[src/rtl/mmm_r2_engine_if.sv]
// Handshake and operand bus for mmm_r2_engine.
// The requester (master) drives start and the operands; the engine (slave)
// returns busy, done, err and the Montgomery product.
interface mmm_r2_engine_if #(
    parameter int WIDTH = 8
);
    logic             start;
    logic [WIDTH-1:0] A;
    logic [WIDTH-1:0] B;
    logic [WIDTH-1:0] N;
    logic             busy;
    logic             done;
    logic             err;
    logic [WIDTH:0]   result;

    modport master (
        output start, A, B, N,
        input  busy, done, err, result
    );

    modport slave (
        input  start, A, B, N,
        output busy, done, err, result
    );
endinterface

[src/rtl/mmm_r2_engine.sv]
// Radix-2 Montgomery multiplier: result = A*B*2^-WIDTH mod N.
// One multiplier bit is consumed per clock in ITER.
// Optional feature macro: MMM_FINAL_SUB_EN adds a one-cycle SUB state that
// brings the result into [0, N); without it the result lies in [0, 2N).
// Reset (rst) is synchronous and active-low.
module mmm_r2_engine #(
    parameter int WIDTH = 8
) (
    input  logic               clk,
    input  logic               rst,
    mmm_r2_engine_if.slave     bus
);
    // Accumulator is two bits wider than the operands: S < 2N keeps
    // S + B + N below 2^(WIDTH+2) for every legal input.
    localparam int SW = WIDTH + 2;
    localparam int CW = $clog2(WIDTH);

    typedef enum logic [1:0] {
        IDLE,
        ITER,
        SUB,
        DONE
    } state_t;

    state_t           state_q, state_d;
    logic [WIDTH-1:0] a_q, b_q, n_q;
    logic [CW-1:0]    cnt_q;
    logic [SW-1:0]    s_q;
    logic [WIDTH:0]   result_q;

    logic             last_iter;
    logic [SW-1:0]    t_sum;
    logic [SW-1:0]    u_sum;
    logic [SW-1:0]    iter_s;
    logic [SW-1:0]    sub_s;

    assign last_iter = (cnt_q == CW'(WIDTH - 1));

    // One Montgomery step and the optional final subtraction.
    always_comb begin
        // NOTE: every comb output gets a default first so no path leaves it unassigned (no latch).
        t_sum  = s_q + (a_q[cnt_q] ? {2'b00, b_q} : '0);
        u_sum  = t_sum + (t_sum[0] ? {2'b00, n_q} : '0);
        iter_s = u_sum >> 1;
        sub_s  = (s_q >= {2'b00, n_q}) ? (s_q - {2'b00, n_q}) : s_q;
    end

    // State register.
    always_ff @(posedge clk) begin
        // NOTE: sequential state uses non-blocking assignments so all flops update together.
        if (!rst) begin
            state_q <= IDLE;
        end else begin
            state_q <= state_d;
        end
    end

    // Next-state logic; start is only looked at in IDLE, so it is ignored while busy or done.
    always_comb begin
        state_d = state_q;
        case (state_q)
            IDLE: begin
                if (bus.start) begin
                    state_d = bus.N[0] ? ITER : DONE;
                end
            end
            ITER: begin
                if (last_iter) begin
`ifdef MMM_FINAL_SUB_EN
                    state_d = SUB;
`else
                    state_d = DONE;
`endif
                end
            end
            SUB:     state_d = DONE;
            DONE:    state_d = IDLE;
            default: state_d = IDLE;
        endcase
    end

    // Datapath registers: operand capture, accumulator, bit counter, held result.
    always_ff @(posedge clk) begin
        // NOTE: the operand registers are ordinary flops, not a memory, so they are cleared with the rest.
        if (!rst) begin
            a_q      <= '0;
            b_q      <= '0;
            n_q      <= '0;
            s_q      <= '0;
            cnt_q    <= '0;
            result_q <= '0;
        end else begin
            case (state_q)
                IDLE: begin
                    if (bus.start) begin
                        a_q   <= bus.A;
                        b_q   <= bus.B;
                        n_q   <= bus.N;
                        s_q   <= '0;
                        cnt_q <= '0;
                    end
                end
                ITER: begin
                    s_q   <= iter_s;
                    cnt_q <= cnt_q + CW'(1);
                end
                SUB: begin
                    s_q <= sub_s;
                end
                DONE: begin
                    result_q <= s_q[WIDTH:0];
                end
                default: begin
                    s_q <= s_q;
                end
            endcase
        end
    end

    // Outputs decoded from state; result shows S live in DONE and the held copy elsewhere.
    always_comb begin
        bus.busy   = (state_q == ITER) || (state_q == SUB);
        bus.done   = (state_q == DONE);
        bus.err    = (state_q == DONE) && !n_q[0];
        bus.result = (state_q == DONE) ? s_q[WIDTH:0] : result_q;
    end
endmodule
[src/flat_wrapper.sv]
// flat-port wrapper written by rule: the top's interface ports become plain ports
module mmm_r2_engine_flat 
#(
    parameter int WIDTH = 8
)
  (clk, rst, bus_start, bus_A, bus_B, bus_N, bus_busy, bus_done, bus_err, bus_result);
  mmm_r2_engine_if #(.WIDTH(WIDTH)) bus_i ();
  input  logic clk;
  input  logic rst;
  input wire logic [$bits(bus_i.start)-1:0] bus_start;
  input wire logic [$bits(bus_i.A)-1:0] bus_A;
  input wire logic [$bits(bus_i.B)-1:0] bus_B;
  input wire logic [$bits(bus_i.N)-1:0] bus_N;
  output wire logic [$bits(bus_i.busy)-1:0] bus_busy;
  output wire logic [$bits(bus_i.done)-1:0] bus_done;
  output wire logic [$bits(bus_i.err)-1:0] bus_err;
  output wire logic [$bits(bus_i.result)-1:0] bus_result;
  assign bus_i.start = bus_start;
  assign bus_i.A = bus_A;
  assign bus_i.B = bus_B;
  assign bus_i.N = bus_N;
  assign bus_busy = bus_i.busy;
  assign bus_done = bus_i.done;
  assign bus_err = bus_i.err;
  assign bus_result = bus_i.result;
  mmm_r2_engine #(.WIDTH(WIDTH)) u_core (.clk(clk), .rst(rst), .bus(bus_i));
endmodule
[config.mk]
export PLATFORM = ihp-sg13g2
export DESIGN_NAME = mmm_r2_engine_flat
export DESIGN_NICKNAME = d
export VERILOG_FILES = /design/src/rtl/mmm_r2_engine_if.sv /design/src/rtl/mmm_r2_engine.sv /design/src/flat_wrapper.sv
export SDC_FILE = /design/constraint.sdc
export NUM_CORES = 1
export LEC_CHECK = 0
export BUFFER_PORTS_ARGS = -buffer_cell sg13g2_buf_2
export CORE_MARGIN = 24
export CORE_UTILIZATION = 59
export CTS_BUF_LIST = sg13g2_buf_4
export CTS_CLUSTER_SIZE = 8
export DETAILED_ROUTE_END_ITERATION = 6
export PLACE_DENSITY = 0.8
export SLEW_MARGIN = 40
export SYNTH_ARGS = -nofsm -noshare
export SYNTH_HDL_FRONTEND = slang
export SYNTH_SLANG_ARGS = --single-unit
[constraint.sdc]
create_clock -name clk -period 6.2 [get_ports clk]
set_input_delay 1.24 -clock clk [delete_from_list [all_inputs] [get_ports clk]]
set_output_delay 1.24 -clock clk [all_outputs]
set_load 0.03 [all_outputs]
==> results of run 1 <==
[sequential cells by signal, indices dropped and copies added, names as in the netlist]
| register | cells |
|---|---|
| u_core.state_q | 2 |
| u_core.n_q | 8 |
| u_core.a_q | 8 |
| u_core.cnt_q | 3 |
| u_core.s_q | 10 |
| u_core.result_q | 9 |
| u_core.b_q | 8 |
[layout make-up]
| cell class | instances | share of cell area |
|---|---|---|
| Sequential cell | 48 | 0.315 |
| Timing Repair Buffer | 65 | 0.0725 |
| Clock buffer | 9 | 0.0175 |
| Multi-Input combinational cell | 367 | 0.528 |
| Inverter | 27 | 0.0204 |
| Tie cell | 48 | 0.0467 |
[layer usage]
| layer | GRT usage | wire length [um] |
|---|---|---|
| Metal2 | 0.194 | 6400 |
| Metal3 | 0.122 | 6040 |
| Metal4 | 0 | 1030 |
| Metal5 | 0 | 50 |
[cells in the final DEF (no fill, tap or decap), types with 9 or more instances in the layout]
cell	count
and2_1	39
buf_4	9
a21oi_1	24
a22oi_1	11
nand2_1	50
o21ai_1	44
tiehi	48
nor2_1	36
buf_1	27
a221oi_1	10
mux2_1	32
nor3_1	12
inv_1	24
buf_2	38
dfrbpq_1	48
a21o_1	9
nand3_1	19
xnor2_1	18
[per-stage QoR]
| step | power, mW | setup WS, ns | cells | utilization | hold slack, ns |
|---|---|---|---|---|---|
| 4_1_cts | 0.713 | 3.58 | 564 | 0.650 | 0.340 |
| 2_1_floorplan | 0.569 | 3.97 | 529 | - | 0.313 |
| 3_3_place_gp | 0.585 | 3.74 | 555 | 0.639 | 0.319 |
| 5_1_grt | 0.742 | 3.38 | 564 | 0.650 | 0.347 |
| 6_report | 0.712 | 3.56 | 564 | 0.650 | 0.341 |
| 3_5_place_dp | 0.590 | 3.64 | 555 | 0.639 | 0.324 |
[report_power, final]
group / switching [mW] / internal (mW)
Combinational: 0.0798 / 0.0570
Sequential: 0.0129 / 0.438
Clock: 0.0711 / 0.0536
[worst paths after layout]
kind | startpoint | slack, ns | cells after the start | endpoint
worst min-delay path | u_core.s_q[3]$_SDFFE_PN0P_ | 0.34 | 2 | u_core.s_q[3]$_SDFFE_PN0P_
worst max-delay path | u_core.cnt_q[0]$_SDFFE_PN0P_ | 3.56 | 14 | u_core.s_q[8]$_SDFFE_PN0P_
worst min register to register | u_core.s_q[3]$_SDFFE_PN0P_ | 0.34 | 2 | u_core.s_q[3]$_SDFFE_PN0P_
worst max register to register | u_core.cnt_q[0]$_SDFFE_PN0P_ | 3.56 | 14 | u_core.s_q[8]$_SDFFE_PN0P_
[kinds of logic (layout without fill, tap and decap cells)]
kind of cell | count (synthesis) | count (layout) | share of synthesized area
AND/OR/NAND/NOR | 207 | 207 | 0.266
AO/OA/AOI/OAI | 98 | 98 | 0.143
buffers and inverters | 66 | 101 | 0.0970
flip-flops | 48 | 48 | 0.337
multiplexers | 39 | 39 | 0.108
XOR/XNOR | 23 | 23 | 0.0479
other | 1 | 48 | 0.00104
[worst min-delay path: cells and delay by family, from the launching register on]
family | cells | cell delay [ns]
compound gates | 1 | 0.07
flops | 1 | 0.20
simple gates | 1 | 0.04
==> key figures, run 1 <==
Status
  • Status: completed

Final layout
  • Finished Cell Area: 7460 sq um
  • Area of the multi-input gates: 3940 sq um
  • Fillcell total: 600
  • Layout cell share with drive strength beyond 1: 0.110
  • Final #Nets: 593
  • Area growth syn-to-layout: 7.00%
  • Antenna diodes: 0
  • Register area: 2350 sq um

STA
  • Clk_skew: 0.00852 ns
  • Headroom to the max-slew limit: 0.852
  • Peak Freq: 378 MHz
  • Max-fanout violation count: 0
  • Final worst-path cycle share: 0.426
  • Setup TNS: 0 ns
  • Slew Viols, Final: 0
  • Hold Vio Cnt, Final: 0
  • Slew @ Worst Pin: 0.371 ns
  • Crit path time final: 2.64 ns
  • Setup violators final: 0
  • RSZ-0062 raised after global routing: no

Critical path
  • CP cell instances: buf_1 > mux2_2 > mux4_1 > buf_1 > nand2_1 > nand3_1 > a21oi_1 > o21ai_1 > and4_1 > or3_1 > a221oi_1 > nand2_1 > mux2_1 > or3_1
  • Crit path buf inv count: 2
  • Critical path arrival: 2.76 ns
  • Largest delay share family, worst path: simple AND/OR/NAND/NOR gates
  • CP startpoint kind: flop
  • Crit. End Element: flop
  • CP max stage delay: 0.26 ns
  • Critical Path RT: 6.32 ns
  • Crit-path slowest cell: mux4_1
  • Crit-path max FO: 7
  • Setup CP Type: reg2reg

Synth
  • Syn Inst Count: 482
  • Post-synth cell types: 39
  • Dominant synthesized flop cell: dfrbpq_1
  • Most common cell in the netlist: nand2_1
  • Cell Area, Synth: 6970 sq um
  • Area fraction of the dominant cell type after synthesis: 0.337
  • Yosys warnings: 1
  • Yosys top cell by area: dfrbpq_1
  • Synthesized area per cell: 14.5 sq um
  • Most frequent cells after synthesis: 50 x nand2_1, 48 x dfrbpq_1, 44 x o21ai_1
  • Top cells by area, synth: dfrbpq_1 34%, mux2_1 8.3%, o21ai_1 5.7%, nand2_1 5.2%, and2_1 5.1%
  • Seq cells post-synth: 48
  • Sequential area share after synthesis: 0.337

Clock tree
  • Root Driver: buf_4
  • Clock tree buffer depth: 2
  • Hold Buf Count CTS: 0
  • CTS tree: built
  • Setup repair bufs after CTS: 0
  • Skew-Pair Late Insertion Delay: 0.23 ns
  • # clock sinks: 48
  • H-tree depth: 3
  • Clk slew on worst S/H paths: 0.05 ns
  • Post-CTS resize count: 0
  • Num CTS Buffers: 9

Power
  • VDD IR max: 3.24 mV
  • Cell Pwr Density: 95.4 nW/um^2
  • Lkg Pwr: 285 nW

GRT
  • Grt ovf: 0
  • Vias in the first global route: 3460
  • Antenna violations before repair: 0
  • First-pass GRT wire length: 21.7 mm
  • Largest net degree at the start of global routing: 9
  • Total track usage: 0.0770

Detailed routing
  • Pre-Repair DR Iteration Count: 4
  • Post-DR wirelength/cell: 24.0 um
  • Vias: 3593
  • Residual DRC: 0
  • Iter 0 DRT Violations: 345
  • Total Wirelength: 13.5 mm
  • Post-route ant nets: 0
  • Via density: 6.37

Floorplanning
  • Die ar.: 24600 sq um
  • Core area: 11500 sq um
  • Top Ports: 39
  • Tap cell count: 0
  • Die X: 157 um
  • Initial cell density of the core: 0.607
  • Die height: 157 um
  • Rows: 28

Worst hold path
  • Hold Path Class: reg2reg

Run
  • Maxcap violations: 0

Placed design
  • Final HPWL DP: 10.9 mm
  • Gpl congestion: 0.494
  • Dpl cell area: 7330 sq um
  • IO Port Bufs: 38
Note: power is estimated with default switching activity, not from simulation.
==> inputs of run 2 (changes only) <==
ABC_AREA = 1   (was default)
PLACE_DENSITY = 0.82   (was 0.8)
clock period = 2.5 ns   (was 6.2 ns; I/O delays follow)
==> run 2 against run 1 <==
Against the previous run:
- clock skew is essentially flat
- sequential power increased to 2.6 times the previous value
- hold slack worse by 0.043 ns
- largest cell class unchanged
- clock power is 130% higher
- critical path depth up 10
- wire length decreased by 24%
- combinational power grew to 3.1 times the previous value
- fmax increased by 15%
- global-route usage is 0.92 points lower
- highest routed layer is now Metal4
- critical endpoint unchanged
==> key figures, run 2 <==
Clock tree
  • Clock tree buffer depth: 2
  • Root Driver: buf_4
  • CTS tree: built
  • # clock sinks: 48
  • Skew-Pair Late Insertion Delay: 0.23 ns
  • Clk slew on worst S/H paths: 0.05 ns
  • Hold Buf Count CTS: 0
  • Num CTS Buffers: 9
  • H-tree depth: 3

Critical path
  • Critical path arrival: 2.40 ns
  • CP startpoint kind: flop
  • Crit-path max FO: 8
  • Critical Path RT: 2.61 ns
  • Setup CP Type: reg2reg
  • Crit. End Element: flop

Detailed routing
  • Residual DRC: 0
  • Iter 0 DRT Violations: 154
  • Vias: 3015
  • Pre-Repair DR Iteration Count: 4
  • Via density: 5.49
  • Metal3 wire length: 4.68 mm
  • Routed length on Metal4: 435 um
  • Total Wirelength: 10.2 mm
  • Metal2 wire length: 5.13 mm
  • Post-DR wirelength/cell: 18.7 um
  • Top Metal Used: Metal4
  • Post-route ant nets: 0

Synth
  • Most frequent cells after synthesis: 95 x nand2_1, 64 x inv_1, 53 x a21oi_1
  • Post-synth cell types: 25
  • Yosys top cell by area: dfrbpq_1
  • Seq cells post-synth: 48
  • Sequential area share after synthesis: 0.419
  • Syn Inst Count: 441
  • Yosys warnings: 1
  • Area fraction of the dominant cell type after synthesis: 0.419
  • Dominant synthesized flop cell: dfrbpq_1
  • Synthesized area per cell: 12.7 sq um
  • Top cells by area, synth: dfrbpq_1 42%, nand2_1 12%, a21oi_1 8.6%, o21ai_1 7.1%, inv_1 6.2%
  • Cell Area, Synth: 5610 sq um
  • Most common cell in the netlist: nand2_1

Status
  • Status: completed

STA
  • Headroom to the max-slew limit: 0.856
  • Setup violators final: 0
  • Final hold slack: 0.298 ns
  • Hold Vio Cnt, Final: 0
  • RSZ-0062 raised after global routing: yes
  • Final worst-path cycle share: 0.916
  • Max-fanout violation count: 0
  • Slew @ Worst Pin: 0.360 ns
  • Slew Viols, Final: 0
  • Crit path time final: 2.29 ns
  • Peak Freq: 437 MHz
  • Clk_skew: 0.00858 ns

Final layout
  • Area growth syn-to-layout: 15.9%
  • Layout cell share with drive strength beyond 1: 0.128
  • Final #Nets: 578
  • Finished Cell Area: 6500 sq um
  • Most common cell after layout, fill and taps aside: nand2_1
  • Top reg by flops: u_core.s_q
  • Antenna diodes: 0
  • Max FFs per register: 10
  • Top flop regs: u_core.s_q x10, u_core.result_q x9
  • Commonest non-fill, non-tap cells in the layout: 95 x nand2_1, 63 x inv_1, 53 x a21oi_1

Power
  • VDD IR max: 3.07 mV
  • Lkg Pwr: 191 nW
  • Cell Pwr Density: 289 nW/um^2

Run
  • Maxcap violations: 0

Floorplanning
  • Die X: 145 um
  • Tap cell count: 0
  • Top Ports: 39
  • Die ar.: 21200 sq um
  • Die height: 145 um
  • Core area: 9210 sq um
  • Initial cell density of the core: 0.609
  • Rows: 25

Worst hold path
  • Hold Path Class: reg2reg

GRT
  • First-pass GRT wire length: 16.7 mm
  • Total track usage: 0.0678
  • Grt ovf: 0
  • Largest net degree at the start of global routing: 9
  • Antenna violations before repair: 0
  • Vias in the first global route: 2927

Placed design
  • Dpl cell area: 6300 sq um
  • Gpl congestion: 0.490
  • Final HPWL DP: 8.46 mm
  • IO Port Bufs: 38
[run 2: cell types whose count changed after synthesis, sizes merged, moves of 6 or more]
cell,before,now
mux2,37,0
a22oi,11,2
a21oi,24,54
nand2,50,108
and2,39,3
a221oi,10,4
a21o,9,0
inv,27,66
nand2b,7,13
buf,39,10
or3,9,0
xnor2,18,10
nor3,13,5
nand3,19,29
[run 2: worst max-delay path: stages (launching register included)]
cell and delay (ns):
dfrbpq_2 0.26, inv_8 0.04, nand2_1 0.04, nand3_1 0.10
nand2_2 0.08, nand3_1 0.15, nor2_2 0.12, nand2_1 0.09
nand2_1 0.06, nand2_2 0.08, nand2_2 0.04, nand2_2 0.07
nand3_1 0.07, nand3_1 0.15, nand2_2 0.07, xnor2_1 0.12
xnor2_1 0.15, nand2_1 0.09, nand2_2 0.06, nand2_2 0.06
nand3_1 0.06, nand2_1 0.06, nand2_1 0.04, nand3_1 0.06
a21oi_1 0.08
[run 2: timing repair]
item / in CTS / in global routing
setup buffers: 0 / 8
endpoints found under the setup margin: 0 / 4
resized for setup: 0 / 5
[run 2: kinds of logic after synthesis]
family | synth area share
buffers and inverters | 0.0870
DFF | 0.419
AOI/OAI and AO/OA | 0.174
and+or+nand+nor | 0.288
xor gates and xnor gates | 0.0311
other | 0.00129
[run 2: final timing paths]
path	from	to	slack [ns]	cells after the start
worst min-delay path	u_core.a_q[7]$_SDFFE_PN0P_	u_core.a_q[7]$_SDFFE_PN0P_	0.30	2
worst min register to register	u_core.a_q[7]$_SDFFE_PN0P_	u_core.a_q[7]$_SDFFE_PN0P_	0.30	2
worst max register to register	u_core.cnt_q[0]$_SDFFE_PN0P_	u_core.s_q[8]$_SDFFE_PN0P_	0.21	24
worst max-delay path	u_core.cnt_q[0]$_SDFFE_PN0P_	u_core.s_q[8]$_SDFFE_PN0P_	0.21	24
[run 2: cell type report]
cell class	instances	area [sq um]
repair buffers	62	521
inverters	66	379
fillers	506	2710
multi-input cells	316	2770
tie cells	48	348
clock buffers	9	131
flip-flops and latches	48	2360
[run 2: power breakdown]
part | switching, mW | internal [mW]
clock network | 0.160 | 0.132
logic | 0.265 | 0.155
registers | 0.0394 | 1.13
[run 2: metrics by stage]
step                      utilization  instances  total power [mW]  TNS [ns]  setup slack [ns]
after floorplan                     -        488              1.48         0             0.483
after global placement          0.684        532              1.56         0             0.296
after detailed placement        0.684        532              1.57         0             0.148
after CTS                       0.698        541              1.86         0             0.133
after global routing            0.706        549              1.98   -0.0489           -0.0479
final                           0.706        549              1.88         0             0.211
[run 2: routing by layer]
layer | track usage | vias to the layer above
Metal5 | 0 | -
Metal4 | 0 | 0
Metal3 | 0.112 | 75
Metal2 | 0.165 | 1308
Metal1 | - | 1632
==> inputs of run 3 (changes only) <==
CTS_CLUSTER_DIAMETER = 80   (was default)
PLACE_DENSITY = 0.88   (was 0.82)
==> run 3 against run 2 <==
Against the previous run:
- wire length fell by 1.9%
- via count fell by 0.93%
- combinational power fell by 2%
- largest power group unchanged
==> key figures, run 3 (synthesized netlist as in run 2, its figures left out) <==
Placed design
  • Setup slack at placement: 0.140 ns
  • IO Port Bufs: 38
  • Gpl congestion: 0.495
  • Final HPWL DP: 8.05 mm

Critical path
  • CP cell instances: inv_8 > nand2_1 > nand3_1 > nand2_2 > nand3_1 > nor2_2 > nand2_2 > nand2_1 > nand2_2 > nand2_2 > nand2_2 > nand3_1 > nand3_1 > nand2_2 > xnor2_1 > xnor2_1 > nand2_2 > nand2_2 > nand2_2 > nand3_1 > nand2_1 > nand2_1 > nand3_1 > a21oi_1
  • Critical path origin: u_core.cnt_q[0]$_SDFFE_PN0P_
  • Critical path arrival: 2.40 ns
  • Crit-path max FO: 8
  • Reg2reg start: u_core.cnt_q[0]$_SDFFE_PN0P_
  • Reg2Reg Depth: 24
  • Crit-path slowest cell: dfrbpq_2
  • R2R setup slack: 0.21 ns
  • R2R Path End: u_core.s_q[8]$_SDFFE_PN0P_
  • Setup CP Type: reg2reg
  • Crit. End Element: flop
  • CP max stage delay: 0.26 ns
  • Critical Path RT: 2.61 ns
  • CP startpoint kind: flop
  • Cell repeated most along the worst path: nand2_2

Final layout
  • Final #Nets: 575
  • Commonest non-fill, non-tap cells in the layout: 91 x nand2_1, 63 x inv_1, 53 x a21oi_1
  • Max FFs per register: 10
  • Most common cell after layout, fill and taps aside: nand2_1
  • Area of the multi-input gates: 2780 sq um
  • Area growth syn-to-layout: 15.8%
  • Fillcell total: 477
  • Top reg by flops: u_core.s_q
  • Fin util: 0.705
  • Top flop regs: u_core.s_q x10, u_core.result_q x9
  • Antenna diodes: 0
  • Register area: 2360 sq um
  • Layout cell share with drive strength beyond 1: 0.134

Clock tree
  • Clk slew on worst S/H paths: 0.04 ns
  • Skew-Pair Late Insertion Delay: 0.23 ns
  • CTS tree: built
  • # clock sinks: 48
  • Root Driver: buf_4
  • Clock tree buffer depth: 2
  • Hold Buf Count CTS: 0
  • Num CTS Buffers: 9
  • H-tree depth: 3

STA
  • Setup violators final: 0
  • Final setup margin: 0.206 ns
  • Headroom to the max-slew limit: 0.872
  • Final worst-path cycle share: 0.918
  • Hold Vio Cnt, Final: 0
  • Clk_skew: 0.00641 ns
  • Slew @ Worst Pin: 0.320 ns
  • Max-fanout violation count: 0
  • Crit path time final: 2.29 ns
  • Peak Freq: 436 MHz
  • Slew Viols, Final: 0

Worst hold path
  • Hold Path Class: reg2reg
  • Min-Delay Path Depth: 2
  • Hold_sp: u_core.a_q[3]$_SDFFE_PN0P_
  • Hold endpoint: u_core.a_q[3]$_SDFFE_PN0P_

Floorplanning
  • Die height: 145 um
  • Initial cell density of the core: 0.609
  • Top Ports: 39
  • Die ar.: 21200 sq um
  • Rows: 25
  • Core area: 9210 sq um
  • Tap cell count: 0
  • Die X: 145 um

Detailed routing
  • Iter 0 DRT Violations: 195
  • Pre-Repair DR Iteration Count: 4
  • Total Wirelength: 10.0 mm
  • Post-route ant nets: 0
  • Post-DR wirelength/cell: 18.4 um
  • Via density: 5.47
  • Residual DRC: 0
  • Vias: 2987

GRT
  • GR Layer Usage Metal3: 0.107
  • First-pass GRT wire length: 16.1 mm
  • Total track usage: 0.0656
  • Largest net degree at the start of global routing: 9
  • Metal4 usage: 0
  • Metal2 usage: 0.161
  • Vias in the first global route: 2858
  • Grt ovf: 0
  • Antenna violations before repair: 0
  • Busiest grt layer: Metal2

Power
  • Lkg Pwr: 197 nW
  • VDD IR max: 4.17 mV
  • Cell Pwr Density: 288 nW/um^2

Run
  • Maxcap violations: 0

Status
  • Status: completed
[run 3: area by class of cell]
cell class / count / share of cell area
timing repair buffer: 59 / 0.0766
tie: 48 / 0.0536
inverter: 66 / 0.0584
multi-input combinational: 316 / 0.429
clock buffer: 9 / 0.0201
sequential: 48 / 0.363
[run 3: worst max-delay path: cells and delay by family, from the launching register on]
kind,cells,cell delay [ns]
and+or+nand+nor,20,1.51
xor gates and xnor gates,2,0.28
DFF,1,0.26
AOI/OAI and AO/OA,1,0.07
buffers and inverters,1,0.04
[run 3: worst max-delay path by stage]
stage,end,slack [ns],cells after the start
after floorplan,u_core.s_q[8]$_SDFFE_PN0P_,0.48,27
after global placement,u_core.s_q[8]$_SDFFE_PN0P_,0.31,26
final,u_core.s_q[8]$_SDFFE_PN0P_,0.21,24
after global routing,u_core.s_q[8]$_SDFFE_PN0P_,-0.03,24
after CTS,u_core.s_q[8]$_SDFFE_PN0P_,0.12,24
after detailed placement,u_core.s_q[8]$_SDFFE_PN0P_,0.14,24
[run 3: power breakdown]
group / switching, mW / internal (mW)
sequential: 0.0404 / 1.13
clock: 0.159 / 0.132
combinational: 0.261 / 0.149
total: 0.461 / 1.41
[run 3: metrics by stage]
step	total power, mW	hold WS, ns	TNS (ns)	cell area (sq um)	std cells
floorplan	1.48	0.266	0	5950	488
global placement	1.55	0.280	0	6300	532
detailed placement	1.57	0.282	0	6300	532
CTS	1.86	0.295	0	6430	541
global route	1.97	0.321	-0.0274	6490	546
finish	1.87	0.294	0	6490	546
[run 3: what timing repair did]
action / 4_1_cts / 5_1_grt
setup buffers: 0 / 5
gates resized for setup: 0 / 9
setup endpoints to repair: 0 / 3
[run 3: routing by layer]
metal | routed length [um] | vias up
Metal5 | 5 | -
Metal4 | 367 | 2
Metal3 | 4520 | 53
Metal2 | 5160 | 1317
Metal1 | - | 1615
